[config.mk]
export PLATFORM = asap7
export DESIGN_NAME = delta_mul95
export DESIGN_NICKNAME = d
export VERILOG_FILES = /design/src/rtl/delta_pkg.sv /design/src/rtl/delta_pp_add.sv /design/src/rtl/delta_mul95.sv
export SDC_FILE = /design/constraint.sdc
export NUM_CORES = 1
export LEC_CHECK = 0
export BUFFER_PORTS_ARGS = -buffer_cell BUFx4_ASAP7_75t_R
export CAP_MARGIN = 30
export CORE_ASPECT_RATIO = 0.75
export CORE_MARGIN = 2.5
export CORE_UTILIZATION = 60
export CORNER = WC
export DETAILED_ROUTE_END_ITERATION = 10
export GPL_ROUTABILITY_DRIVEN = 1
export PLACE_DENSITY = 0.89
export SLEW_MARGIN = 20
export SYNTH_ARGS = -nofsm -noshare
export SYNTH_HDL_FRONTEND = slang
export SYNTH_SLANG_ARGS = --single-unit
[constraint.sdc]
# times in ps, capacitances in fF
create_clock -name clk -period 2780 [get_ports clk]
set_input_delay 139 -clock clk [delete_from_list [all_inputs] [get_ports clk]]
set_output_delay 139 -clock clk [all_outputs]
set_load 1 [all_outputs]
[src/rtl/delta_pkg.sv]
// delta_pkg: shared state encoding, default widths, underflow window and iteration count
// for the delta_mul95 shift-add multiplier.
package delta_pkg;
    typedef enum logic [1:0] {IDLE, BUSY, DONE} state_t;
    localparam int DELTA_A_W = 48;
    localparam int DELTA_B_W = 47;
    localparam int DELTA_P_W = DELTA_A_W + DELTA_B_W;
    localparam int UFLOW_MSB = 94;
    localparam int UFLOW_LSB = 43;
    function automatic int num_iter(input int b_w, input int bpc);
        return (b_w + bpc - 1) / bpc;
    endfunction
endpackage

[src/rtl/delta_pp_add.sv]
// delta_pp_add: adds one shifted partial product (b_slice * a) << shift to the accumulator.
module delta_pp_add
    import delta_pkg::*;
#(
    parameter int A_W  = DELTA_A_W,
    parameter int BPC  = 1,
    parameter int P_W  = DELTA_P_W,
    parameter int SH_W = 6
) (
    input  logic [P_W-1:0]  acc,
    input  logic [A_W-1:0]  a,
    input  logic [BPC-1:0]  b_slice,
    input  logic [SH_W-1:0] shift,
    output logic [P_W-1:0]  acc_next
);
    localparam int PP_W = A_W + BPC;
    logic [PP_W-1:0] pp;
    assign pp = PP_W'(a) * PP_W'(b_slice);
    assign acc_next = acc + (P_W'(pp) << shift);
endmodule

[src/rtl/delta_mul95.sv]
// delta_mul95: sequential unsigned shift-add multiplier producing the 95-bit delta word.
// Define DELTA_UFLOW_FLAG_EN to add the registered underflow output.
module delta_mul95
    import delta_pkg::*;
#(
    parameter int A_W = DELTA_A_W,
    parameter int B_W = DELTA_B_W,
    parameter int BPC = 1,
    localparam int P_W = A_W + B_W
) (
    input  logic           clk,
    input  logic           rst_n,
    input  logic           in_valid,
    output logic           in_ready,
    input  logic [A_W-1:0] a,
    input  logic [B_W-1:0] b,
    output logic           out_valid,
    input  logic           out_ready,
    output logic [P_W-1:0] delta
`ifdef DELTA_UFLOW_FLAG_EN
    ,
    output logic           underflow
`endif
);
    localparam int N     = num_iter(B_W, BPC);
    localparam int CNT_W = $clog2(N + 1);
    localparam int BS_W  = N * BPC;
    localparam int SH_W  = $clog2(BS_W);
    state_t state, state_nxt;
    logic [A_W-1:0]   a_q;
    logic [BS_W-1:0]  b_sh;
    logic [P_W-1:0]   acc, acc_nxt;
    logic [CNT_W-1:0] cnt;
    logic [SH_W-1:0]  shift;
    logic             last;
    assign last  = cnt == CNT_W'(N - 1);
    assign shift = SH_W'(cnt * BPC);
    assign delta = acc;
    delta_pp_add #(.A_W(A_W), .BPC(BPC), .P_W(P_W), .SH_W(SH_W)) u_pp (
        .acc      (acc),
        .a        (a_q),
        .b_slice  (b_sh[BPC-1:0]),
        .shift    (shift),
        .acc_next (acc_nxt)
    );
    always_comb begin
        in_ready  = state == IDLE;
        out_valid = state == DONE;
        state_nxt = (state == IDLE && in_valid) ? BUSY :
                    (state == BUSY && last)     ? DONE :
                    (state == DONE && out_ready) ? IDLE : state;
    end
    // b is consumed LSB first from a zero-padded shift register
    always_ff @(posedge clk or negedge rst_n) begin
        if (!rst_n) begin
            state <= IDLE;
            a_q   <= '0;
            b_sh  <= '0;
            acc   <= '0;
            cnt   <= '0;
        end else begin
            state <= state_nxt;
            if (in_valid && in_ready) begin
                a_q  <= a;
                b_sh <= BS_W'(b);
                acc  <= '0;
                cnt  <= '0;
            end else if (state == BUSY) begin
                acc  <= acc_nxt;
                b_sh <= b_sh >> BPC;
                cnt  <= cnt + 1'b1;
            end
        end
    end
`ifdef DELTA_UFLOW_FLAG_EN
    always_ff @(posedge clk or negedge rst_n) begin
        if (!rst_n) underflow <= 1'b0;
        else underflow <= state_nxt == DONE &&
                          (state == DONE ? underflow : acc_nxt[UFLOW_MSB:UFLOW_LSB] == '0);
    end
`endif
endmodule

* Yosys cells after proc, flatten, opt, wreduce, memory -nomap -nowiden
Index checks and enable logic that the tools add are counted.
** Storage, ports and cells
- Register bits after elaboration :: 198
- Output and inout port bits :: 97
** Cells by class
- Add/subtract/negate cells :: 2
- Multipliers :: 1
- Eq/ne operators :: 3
- Shift operators :: 1
- Muxes and demuxes :: 9
- Reductions and logical operators :: 6
** Operator list (number)
- 2-to-1 mux 95 bit :: 2
- adder 95 bit :: 1
- << shifter 49 x 6 -> 95 bit :: 1
- 2-to-1 mux 47 bit :: 2
- multiplier 48 x 1 -> 49 bit :: 1
- 2-to-1 mux 6 bit :: 2
- adder 6 x 1 -> 6 bit (second input constant) :: 1
- equality test 6 bit (second input constant) :: 1
- 2-to-1 mux 2 bit :: 3
- logical AND 1 bit :: 3
- nonzero test 3 bit :: 1
- equality test 2 x 1 -> 1 bit (second input constant) :: 1
- equality test 2 bit (second input constant) :: 1
- logical NOT 2 bit :: 1
- nonzero test 2 bit :: 1

* Longest topological paths before layout
Gate-level depths: netlist of the first run.
- Depth after elaboration :: 5
- Gate-level depth with buffers :: 23
- Depth with buffers taken out :: 20

* Cells and area by module
Synthesis of the first run repeated with hierarchy kept, for this count alone.
** Second synthesis, totals
- Cell total of the unflattened synthesis :: 2747
- Area total of the unflattened synthesis :: 338.125 um2
** Modules (own cells, without submodules)
- delta_pp_add :: times used 1, cells an instance 1862, area an instance 206.322 um2, seq. area each 0.000 um2
- delta_mul95 :: times used 1, cells an instance 885, area an instance 131.803 um2, seq. area each 75.058 um2

* Worst setup path before layout of the first run
OpenSTA, ideal clock, no wires.
- Kind :: register to register
- Start :: reg cnt[1]
- End :: reg acc[94], in the netlist delta[94]
- Library setup time :: 39.3 ps
- Arrival time :: 1127.9 ps
- Data required time :: 2740.7 ps
- Path slack :: 1612.8 ps
- Stages on the path, launching flop included :: 24
- Period minus slack after synthesis :: 1167.2 ps
- Path through :: DFFASRHQNx1 -> BUFx4f -> INVx3 -> BUFx2 -> BUFx2 -> OR5x1 -> OR3x1 -> INVx1 -> FAx1 -> OR2x2 -> AOI21x1 -> AO31x2 -> AO32x1 -> AND5x1 -> AOI211x1 -> OA211x2 -> OA211x2 -> OA31x2 -> OA211x2 -> OA31x2 -> OA211x2 -> XOR2x2 -> OA21x2 -> OAI21x1
** Between the ends
- Longest elaborated chain between the ends :: 4
** RTL lines
- start, declared :: RTL line delta_mul95.sv:33 : logic [CNT_W-1:0] cnt;
- start signal, assigned :: RTL line delta_mul95.sv:71 : cnt <= cnt + 1'b1;
- << shifter 49 x 6 -> 95 bit :: RTL line delta_pp_add.sv:19 : assign acc_next = acc + (P_W'(pp) << shift);
- adder 95 bit :: RTL line delta_pp_add.sv:19
- 2-to-1 mux 95 bit :: RTL line delta_mul95.sv:68 : end else if (state == BUSY) begin
- 2-to-1 mux 95 bit :: RTL line delta_mul95.sv:63 : if (in_valid && in_ready) begin
- end signal, assigned :: RTL line delta_mul95.sv:69 : acc <= acc_nxt;
- end, declared :: RTL line delta_mul95.sv:32 : logic [P_W-1:0] acc, acc_nxt;
No other way between the ends. The select of a mux whose other input is x is not followed.
A chain may end at the register's enable or synchronous reset.

* Final worst setup path of the first run
- Start :: reg cnt[2]
- End :: reg acc[93], in the netlist delta[93]
The elaborated chain is that of the path after synthesis.

==> out/results.txt, run 1 <==
Status: complete, no violations
DR vias: 34680
Global Route Usage Sum: 14.86%
Slew Limit Fails: 0
Worst relative slew slack: 2.322%
Post-Syn Area: 381.4 sq um
Die area: 915.4 sq um
Crit end category: register
Io pins: 196
M4 Use GR: 8.982%
Fin. Hold Viols: 0
Post-cts hold buffer count: 0
GRT M2 Usage: 33.69%
HPWL after detailed placement: 9.264 mm
CTS Sinks: 198
Drt first pass iters: 7
Most frequent cells after synthesis: 283 x AO21x1, 198 x DFFASRHQNx1, 194 x INVx1, 191 x BUFx2
Post-synthesis cell type count: 51
Dpl cells: 3445
Reg2Reg Setup Slack: 1294 ps
Most frequent cell after synthesis: AO21x1
Max-Cap Viols: 0
Sequential area share after synthesis: 19.68%
Reg2reg path depth: 19
Via density: 9.952
R2R Path Start: cnt[2]
Synth Register Bits: 198
Min-delay worst type: in2async
Post-synth top area cell: DFFASRHQNx1
Unrepaired setup endpoints after global routing: no
Setup crit start kind: register
Final Skew: 17.19 ps
CP Cell Sequence: BUFx2, NOR2x2, BUFx5, OA211x2, AOI211x1, OR4x1, AOI221x1, AND5x1, OR3x1, AND2x2, AO221x1, OA211x2, AO211x2, AO21x1, AO21x1, AO221x1, XOR2x2, OR3x1, OAI21x1
Area grow syn2layout: 7.638%
Htree depth: 4
Slowest stage delay, CP: 137 ps
R2R Path End: delta[93]
Initial DRC count: 1486
Final setup violation count: 0
Die X: 34.11 microns
Fraction of registers with async set or reset after synthesis: 100.0%
Critical path class: reg2reg
Yosys top cell area share: 19.68%
Worst EP required: 2870 ps
First-pass GRT wire length: 17.13 mm
Worst-margin pin slew: 312.6 ps
Share of cells above drive strength 1: 35.48%
WL final: 11.93 mm
Syn. warnings: 1
Clk root buf: BUFx8
Grt total ovfl: 0
Finished Layout Cells: 3485
DRC: 0
Worst path depth: 19
CORE AREA: 627.5 sq um
Largest cells by area after synthesis: DFFASRHQNx1 20%, AO21x1 6.5%, XNOR2x2 6.0%
N_diodes: 0
CP Max Fanout: 97
Clk Latency, worst-skew pair: 131 ps
Final setup TNS: 0 ps
Clock-pin slew on the worst setup and hold paths: 24 ps
Number of global-route vias before repair: 28360
Antenna-violating nets left: 0
Post-CTS Setup Bufs: 0
Chip Height: 26.84 microns
Initial Util: 60.78%
Delay-heaviest family, CP: compound AO/OA/AOI/OAI gates
Crit path from: cnt[2]
Mean area per synthesized cell: 0.1251 sq um
PostCTS Resize Cnt: 0
RD Place Congestion: 0.7441
CP arrival: 1576 ps
Global routing's busiest layer: M2
GRT M3 Usage: 26.37%
Synth Flop Type: DFFASRHQNx1
Largest net degree at the start of global routing: 104
I/O Buffers: 195
Slowest library cell on the worst path: OA211x2
TritonCTS clock tree: done
Site row count: 80
CP Buf/Inv Count: 2
Final worst-path cycle share: 53.45%
Min cycle time layout: 1486 ps
Wire per inst: 3.423 microns
Mapped Cells: 3050
Net count, final: 3371
Max Root-Sink Buffers: 2
Total CTS buffers: 17
FMAX: 0.6730 GHz
==> sequential cells by signal, indices dropped and copies added, names as in the netlist <==
| signal | count |
|---|---|
| cnt | 6 |
| b_sh | 47 |
| delta | 95 |
| a_q | 48 |
| state | 2 |
==> cells in the final DEF, fill, tap and decap left out, types with 35 or more instances in the layout <==
| master | netlist | routed |
|---|---|---|
| AND2x2 | 187 | 187 |
| XNOR2x2 | 143 | 143 |
| OA21x2 | 187 | 187 |
| OR4x1 | 40 | 40 |
| AO32x1 | 94 | 94 |
| AO21x1 | 283 | 282 |
| AOI211x1 | 40 | 40 |
| OA211x2 | 65 | 65 |
| OR3x1 | 117 | 117 |
| AOI21x1 | 92 | 92 |
| MAJx2 | 61 | 61 |
| OAI21x1 | 152 | 152 |
| NOR2x1 | 118 | 118 |
| AND4x1 | 35 | 35 |
| OR2x2 | 100 | 100 |
| INVx1 | 194 | 190 |
| AND3x1 | 130 | 130 |
| DFFASRHQNx1 | 198 | 198 |
| NAND2x1 | 155 | 155 |
| AOI221x1 | 65 | 65 |
| TIEHIx1 | 1 | 198 |
| BUFx4 | 2 | 194 |
| AO221x1 | 78 | 78 |
==> worst max-delay path by stage <==
stage	slack, ps	end
after floorplan	1613	delta[94]
final	1294	delta[93]
after global routing	1301	delta[93]
after CTS	1367	delta[94]
after detailed placement	1375	delta[94]
after global placement	1396	delta[94]
==> stage by stage <==
step / util [%] / setup slack [ps] / instance area, sq um / hold slack [ps]
after global routing: 65.42 / 1301 / 410.5 / 29.22
after detailed placement: 63.78 / 1375 / 400.3 / 95.32
after CTS: 65.15 / 1367 / 408.8 / 28.32
after global placement: 63.78 / 1396 / 400.3 / 94.99
after floorplan: - / 1613 / 390.0 / 87.04
final: 65.42 / 1294 / 410.5 / 30.16
==> worst reg2reg max path: stages, from the launching register on <==
cell         delay [ps]
DFFASRHQNx1          80
BUFx2               121
NOR2x2              127
BUFx5               117
OA211x2             190
AOI211x1             30
OR4x1                78
AOI221x1            101
AND5x1               81
OR3x1                57
AND2x2               43
AO221x1              57
OA211x2              55
AO211x2              50
AO21x1               50
AO21x1               51
AO221x1              54
XOR2x2               45
OR3x1                51
OAI21x1              15
==> cell type report <==
class / instances / area, sq um
tie cells: 198 / 8.661
well taps: 201 / 5.861
fillers: 3185 / 217.0
inverters: 197 / 8.806
multi-input cells: 2425 / 279.0
repair buffers: 234 / 24.60
clock buffers: 18 / 5.511
flip-flops and latches: 198 / 75.06
clock inverters: 14 / 3.062
==> metal layers <==
metal  routed length [microns]  vias up
M2                        3393    17920
M1                           -    11590
M5                         528      106
M7                           0        -
M3                        5136     4444
M6                         127        2
M4                        2744      620
==> cell families after synthesis <==
group / count (synthesis) / synth area share, %
compound gates: 1220 / 39.84
xor+xnor: 175 / 7.370
fa+ha+maj: 62 / 2.152
buf+inv: 426 / 7.167
flops: 198 / 19.68
other cells: 1 / 0.01147
simple gates: 968 / 23.78
Power of run 1 is left out: the tool's default activity adds up to more than one toggle a clock period on the data nets, which glitch-free logic cannot reach.
==> inputs of run 2 (changes only) <==
--- a/config.mk
+++ b/config.mk
@@ -5,6 +5,7 @@
 export SDC_FILE = /design/constraint.sdc
 export NUM_CORES = 1
 export LEC_CHECK = 0
+export ABC_AREA = 1
 export BUFFER_PORTS_ARGS = -buffer_cell BUFx4_ASAP7_75t_R
 export CAP_MARGIN = 30
 export CORE_ASPECT_RATIO = 0.75
==> constraint.sdc (replaced) <==
# times in ps, capacitances in fF
create_clock -name clk -period 1524 [get_ports clk]
set_input_delay 76.2 -clock clk [delete_from_list [all_inputs] [get_ports clk]]
set_output_delay 76.2 -clock clk [all_outputs]
set_load 1 [all_outputs]
==> out/results.txt, run 2 <==
Most frequent cell after synthesis: OAI21x1 (was AO21x1)
Setup crit start kind: register (unchanged)
Delay-heaviest family, CP: simple AND/OR/NAND/NOR gates (was compound AO/OA/AOI/OAI gates)
Max Root-Sink Buffers: 2 (unchanged)
Clk Latency, worst-skew pair: 127 ps (was 131 ps)
Hold Startpoint: out_ready
Most frequent cells after synthesis: 676 x OAI21x1, 479 x INVx1, 467 x AOI21x1, 441 x NAND2x1, 402 x NOR2x1 (was 283 x AO21x1, 198 x DFFASRHQNx1, 194 x INVx1, 191 x BUFx2)
Hold Path Stages: 4
CP Max Fanout: 48 (was 97)
CP Buf/Inv Count: 2 (unchanged)
Slowest library cell on the worst path: BUFx5 (was OA211x2)
LEAKAGE: 4472 nW
First-pass GRT wire length: 16.98 mm (was 17.13 mm)
Setup WS pre-CTS: 430.5 ps (was 1375 ps)
Reg power frac: 20.3%
Site row count: 82 (was 80)
Final setup TNS: 0 ps (unchanged)
Area share of and/or/nand/nor cells after synthesis: 27.64% (was 23.78%)
Crit end category: register (unchanged)
Worst Hold End: state[1]
Number of global-route vias before repair: 29350 (was 28360)
Crit path from: cnt[2] (unchanged)
Reg2Reg Setup Slack: 371 ps (was 1294 ps)
Adder-Cell Fraction of Synth Area: 0.1470% (was 2.152%)
Min cycle time layout: 1153 ps (was 1486 ps)
Sequential area share after synthesis: 18.46% (was 19.68%)
Worst-margin pin slew: 270.6 ps (was 312.6 ps)
Initial DRC count: 925 (was 1486)
Net count, final: 4000 (was 3371)
XOR/XNOR Fraction of Synth Area: 3.352% (was 7.370%)
WL final: 11.57 mm (was 11.93 mm)
Die X: 35.06 microns (was 34.11 microns)
CP arrival: 1242 ps (was 1576 ps)
Clock share of power: 25.8%
Fraction of registers with async set or reset after synthesis: 100.0% (unchanged)
Post-synthesis cell type count: 38 (was 51)
HPWL after detailed placement: 9.530 mm (was 9.264 mm)
Io pins: 196 (unchanged)
Sw frac: 48.53%
Largest family of logic cells by synthesized area: compound AO/OA/AOI/OAI gates (unchanged)
CORE AREA: 663.5 sq um (was 627.5 sq um)
Unrepaired setup endpoints after global routing: no (unchanged)
Status: complete, no violations (unchanged)
Power Dens Cells: 1159 nW/um^2
I/O Buffers: 195 (unchanged)
Slowest stage delay, CP: 130 ps (was 137 ps)
Mean area per synthesized cell: 0.1132 sq um (was 0.1251 sq um)
Storage cell area: 75.06 sq um (unchanged)
Chip Height: 27.55 microns (was 26.84 microns)
Peak supply drop: 1.072 mV
Clk root buf: BUFx8 (unchanged)
FMAX: 0.8676 GHz (was 0.6730 GHz)
Fin. Hold Viols: 0 (unchanged)
CTS Sinks: 198 (unchanged)
Max-Cap Viols: 0 (unchanged)
CP Cell Sequence: BUFx2, BUFx5, OAI21x1, NAND2x1, NOR2x1, NAND2x1, NOR2x1, NAND2x1, NAND2x1, NOR2x1, NAND2x1, OAI21x1, AOI21x1, NOR2x1, NOR2x1, OAI21x1, AOI21x1, AND2x2, OAI21x1 (was BUFx2, NOR2x2, BUFx5, OA211x2, AOI211x1, OR4x1, AOI221x1, AND5x1, OR3x1, AND2x2, AO221x1, OA211x2, AO211x2, AO21x1, AO21x1, AO221x1, XOR2x2, OR3x1, OAI21x1)
Antenna-violating nets left: 0 (unchanged)
Clock-pin slew on the worst setup and hold paths: 24 ps (about the same)
Synth Flop Type: DFFASRHQNx1 (unchanged)
Slew Limit Fails: 0 (unchanged)
Fill count: 3444 (was 3185)
Total CTS buffers: 17 (unchanged)
Synth Register Bits: 198 (unchanged)
RD Place Congestion: 0.6885 (was 0.7441)
Post-synth top area cell: OAI21x1 (was DFFASRHQNx1)
Largest register FFs: 95 (unchanged)
R2R Path Start: cnt[2] (unchanged)
Die area: 965.8 sq um (was 915.4 sq um)
Worst EP required: 1614 ps (was 2870 ps)
Yosys top cell area share: 19.39% (was 19.68%)
Largest net degree at the start of global routing: 81 (was 104)
Post-CTS Setup Bufs: 0 (unchanged)
Net switching power: 247.9 uW
Logic pwr share: 54.0%
Global Route Usage Sum: 13.97% (was 14.86%)
R2R Path End: delta[76] (was delta[93])
Compound-cell area share of the yosys netlist: 40.49% (was 39.84%)
Commonest non-fill, non-tap cells in the layout: 676 x OAI21x1, 474 x INVx1, 467 x AOI21x1, 441 x NAND2x1, 402 x NOR2x1 (was 282 x AO21x1, 198 x DFFASRHQNx1, 198 x TIEHIx1, 194 x BUFx4, 190 x INVx1)
Final Skew: 12.60 ps (was 17.19 ps)
Post-Syn Area: 406.7 sq um (was 381.4 sq um)
Largest cells by area after synthesis: OAI21x1 19%, DFFASRHQNx1 18%, AOI21x1 13% (was DFFASRHQNx1 20%, AO21x1 6.5%, XNOR2x2 6.0%)
Wire per inst: 2.808 microns (was 3.423 microns)
Area grow syn2layout: 8.358% (was 7.638%)
Commonest non-fill, non-tap cell in the layout: OAI21x1 (was AO21x1)
Htree depth: 4 (unchanged)
Final setup violation count: 0 (unchanged)
Critical path class: reg2reg (unchanged)
Min-delay worst type: in2reg (was in2async)
Share of cells above drive strength 1: 15.74% (was 35.48%)
Reg2reg path depth: 19 (unchanged)
Final worst-path cycle share: 75.63% (was 53.45%)
N_diodes: 0 (unchanged)
Syn. warnings: 1 (unchanged)
Drt first pass iters: 6 (was 7)
Area of the multi-input gates: 291.3 sq um (was 279.0 sq um)
Via density: 8.306 (was 9.952)
Internal: 258.5 uW
DR vias: 34210 (was 34680)
Final core area utilization: 66.41% (was 65.42%)
Grt total ovfl: 0 (unchanged)
DRC: 0 (unchanged)
Setup ws final: 371.4 ps (was 1294 ps)
Initial Util: 61.29% (was 60.78%)
Mapped Cells: 3591 (was 3050)
TritonCTS clock tree: done (unchanged)
Worst relative slew slack: 15.44% (was 2.322%)
[run 2: cell count changes in the layout (fill, tap and decap cells not counted), sizes merged, moves of 113 or more]
cell / change
OAI21: +524
AOI21: +375
NAND2: +308
INV: +299
NOR2: +297
OA21: -168
XNOR2: -146
AND3: -113
AO21: -113
[run 2: worst max-delay path by stage]
| stage | end | slack [ps] | depth (start not counted) |
|---|---|---|---|
| 2_1_floorplan | delta[66] | 698 | 22 |
| 3_3_place_gp | delta[89] | 441 | 20 |
| 3_5_place_dp | delta[89] | 430 | 20 |
| 4_1_cts | delta[52] | 420 | 19 |
| 5_1_grt | delta[76] | 363 | 19 |
| 6_report | delta[76] | 371 | 19 |
[run 2: layer usage]
metal  global-route usage [%]  vias to the layer above  wire, microns
M7                          0                        -              0
M3                      25.50                     3286           5168
M2                      30.94                    18190           3488
M1                          -                    12320              -
M6                          0                        0             27
M4                      9.196                      382           2496
M5                      3.025                       35            386
[run 2: what timing repair did]
action / 4_1_cts / 5_1_grt
hold endpoints to repair: 111 / 0
setup endpoints to repair: 0 / 0
hold buffers: 54 / 0
[run 2: power by group through the flow]
stage | clock, mW | combinational, mW | sequential, mW
CTS | 0.133 | 0.269 | 0.104
global placement | 0 | 0.263 | 0.106
floorplan | 0 | 0.225 | 0.104
global route | 0.137 | 0.284 | 0.104
finish | 0.132 | 0.276 | 0.104
detailed placement | 0 | 0.266 | 0.106
[run 2: cells by family after synthesis]
kind of cell / count (synthesis)
AOI/OAI and AO/OA: 1447
and+or+nand+nor: 1169
buffers and inverters: 687
DFF: 198
xor gates and xnor gates: 85
adders and majority gates: 4
other: 1
[run 2: tightest hold or removal path, stage by stage]
cell and delay [ps]:
BUFx2 20, BUFx4 32, NAND2x1 12, AO21x1 28
[run 2: final cells by class]
cell class / instances / area share, %
multi-input combinational: 2705 / 66.11
tap: 206 / 1.363
clock buffer: 18 / 1.251
sequential: 198 / 17.03
clock inverter: 14 / 0.6849
timing repair buffer: 285 / 6.558
inverter: 495 / 5.036
tie: 198 / 1.965
[run 2: per-stage QoR]
stage,cells,total power [mW],hold slack [ps],area [sq um]
5_1_grt,4119,0.5245,9.804,440.6
3_5_place_dp,4028,0.3715,82.50,426.2
6_report,4119,0.5109,18.96,440.6
2_1_floorplan,3788,0.3290,47.95,415.3
4_1_cts,4114,0.5054,9.629,438.8
3_3_place_gp,4028,0.3686,80.98,426.2
No activity file was read; power rests on OpenSTA's default activity.
==> inputs of run 3 (changes only) <==
==> constraint.sdc (replaced) <==
# times in ps, capacitances in fF
create_clock -name clk -period 1160 [get_ports clk]
set_input_delay 58 -clock clk [delete_from_list [all_inputs] [get_ports clk]]
set_output_delay 58 -clock clk [all_outputs]
set_load 1 [all_outputs]
==> out/results.txt, run 3 (synthesis gave the netlist of run 2 again) <==
CP arrival: 1201 ps (was 1242 ps)
Initial DRC count: 831 (was 925)
Dpl cells: 4039 (was 4028)
HPWL after detailed placement: 9.626 mm (was 9.530 mm)
Grt total ovfl: 0 (unchanged)
Sw frac: 48.47% (was 48.53%)
DRC: 0 (unchanged)
Final worst-path cycle share: 96.02% (was 75.63%)
Largest register FFs: 95 (unchanged)
R2R Path Start: cnt[0] (was cnt[2])
Unrepaired setup endpoints after global routing: no (unchanged)
Commonest non-fill, non-tap cell in the layout: OAI21x1 (unchanged)
Storage cell area: 75.06 sq um (unchanged)
TritonCTS clock tree: done (unchanged)
Wire length on M2: 3.540 mm (was 3.488 mm)
Net switching power: 324.7 uW (was 247.9 uW)
Peak supply drop: 1.411 mV (was 1.072 mV)
Fin. Hold Viols: 0 (unchanged)
CORE AREA: 663.5 sq um (unchanged)
Largest net degree at the start of global routing: 83 (was 81)
DR vias: 34800 (was 34210)
Post-cts hold buffer count: 128 (was 54)
Share of cells above drive strength 1: 17.96% (was 15.74%)
Total CTS buffers: 17 (unchanged)
Site row count: 82 (unchanged)
CTS Sinks: 198 (unchanged)
Commonest non-fill, non-tap cells in the layout: 676 x OAI21x1, 474 x INVx1, 467 x AOI21x1, 441 x NAND2x1, 402 x NOR2x1 (unchanged)
Net count, final: 4106 (was 4000)
LEAKAGE: 4584 nW (was 4472 nW)
Post-CTS Setup Bufs: 0 (unchanged)
Power Dens Cells: 1492 nW/um^2 (was 1159 nW/um^2)
Min cycle time layout: 1114 ps (was 1153 ps)
Final core area utilization: 67.65% (was 66.41%)
Global Route Usage Sum: 14.06% (was 13.97%)
I/O Buffers: 195 (unchanged)
Worst-margin pin slew: 309.2 ps (was 270.6 ps)
Internal: 340.6 uW (was 258.5 uW)
Reg2reg path depth: 18 (was 19)
Initial Util: 61.29% (unchanged)
Via density: 8.236 (was 8.306)
N_diodes: 0 (unchanged)
Final setup TNS: 0 ps (unchanged)
Wire per inst: 2.765 microns (was 2.808 microns)
Final setup violation count: 0 (unchanged)
Io pins: 196 (unchanged)
R2R Path End: delta[76] (unchanged)
Status: complete, no violations (unchanged)
Reg power frac: 20.3% (about the same)
DR WL M3: 5.201 mm (was 5.168 mm)
WL final: 11.68 mm (was 11.57 mm)
Max-Cap Viols: 0 (unchanged)
Drt first pass iters: 6 (unchanged)
FMAX: 0.8978 GHz (was 0.8676 GHz)
Chip Height: 27.55 microns (unchanged)
Crit end category: register (unchanged)
Clk Latency, worst-skew pair: 139 ps (was 127 ps)
Htree depth: 4 (unchanged)
Final Cell Area: 448.9 sq um (was 440.6 sq um)
Slew Limit Fails: 0 (unchanged)
Reg2Reg Setup Slack: 46 ps (was 371 ps)
Post-place instance area: 427.4 sq um (was 426.2 sq um)
Min-delay worst type: in2async (was in2reg)
Max Root-Sink Buffers: 2 (unchanged)
Number of global-route vias before repair: 30190 (was 29350)
Setup crit start kind: register (unchanged)
RD Place Congestion: 0.7040 (was 0.6885)
Worst EP required: 1247 ps (was 1614 ps)
Antenna-violating nets left: 0 (unchanged)
Clock-pin slew on the worst setup and hold paths: 24 ps (about the same)
Finished Layout Cells: 4225 (was 4119)
Fill count: 3483 (was 3444)
DR WL M4: 2.494 mm (was 2.496 mm)
Final Skew: 26.07 ps (was 12.60 ps)
Area of the multi-input gates: 291.3 sq um (unchanged)
Clock share of power: 25.2% (was 25.8%)
Die X: 35.06 microns (unchanged)
Die area: 965.8 sq um (unchanged)
Area grow syn2layout: 10.39% (was 8.358%)
Clk root buf: BUFx8 (unchanged)
Min Hold Slack: 12.79 ps (was 18.96 ps)
CP Max Fanout: 63 (was 48)
First-pass GRT wire length: 17.18 mm (was 16.98 mm)
Critical path class: reg2reg (unchanged)
Logic pwr share: 54.5% (was 54.0%)
Worst relative slew slack: 3.372% (was 15.44%)
run 3: worst max-delay path by stage:
stage	from	end	slack, ps	depth (start not counted)
after global placement	cnt[0]	delta[76]	109	18
after global routing	cnt[0]	delta[76]	46	18
after CTS	cnt[0]	delta[76]	96	18
after detailed placement	cnt[0]	delta[76]	102	18
after floorplan	cnt[0]	delta[66]	334	22
final	cnt[0]	delta[76]	46	18
run 3: layout make-up:
cell class | instances | share of cell area (%)
clock buffers | 18 | 1.198
clock inverters | 14 | 0.7763
inverters | 495 | 4.943
multi-input cells | 2705 | 64.89
flip-flops and latches | 198 | 16.72
well taps | 206 | 1.338
tie cells | 198 | 1.929
repair buffers | 391 | 8.204
run 3: critical path, cell delays in order (launching register included):
cell	delay, ps
DFFASRHQNx1	127
BUFx6f	98
OAI21x1	67
AOI21x1	41
OAI21x1	43
AOI21x1	43
NOR3x1	43
OAI21x1	76
XOR2x2	64
NAND2x1	32
NOR2x1	38
AND2x2	41
INVx1	27
OAI21x1	51
NOR2x1	61
OAI21x1	53
AOI21x1	38
AND2x2	41
OAI21x1	17
run 3: layer usage:
metal | global-route usage, % | vias to the layer above | share of wire [%]
M7 | 0 | - | 0
M6 | 0 | 0 | 0.15
M5 | 3.393 | 30 | 3.7
M4 | 9.417 | 365 | 21
M3 | 25.57 | 3302 | 45
M2 | 30.83 | 18570 | 30
M1 | - | 12530 | -
run 3: through the flow:
| stage | total power, mW | setup WS, ps |
|---|---|---|
| final | 0.6700 | 46.20 |
| after global routing | 0.6877 | 45.99 |
| after CTS | 0.6604 | 96.02 |
| after detailed placement | 0.4870 | 102.0 |
| after global placement | 0.4834 | 109.1 |
| after floorplan | 0.4309 | 333.9 |
run 3: power by group through the flow:
stage	Clock, mW	Combinational [mW]	Sequential [mW]
finish	0.169	0.365	0.136
global route	0.175	0.376	0.137
CTS	0.169	0.355	0.136
detailed placement	0	0.348	0.139
global placement	0	0.345	0.139
floorplan	0	0.294	0.137
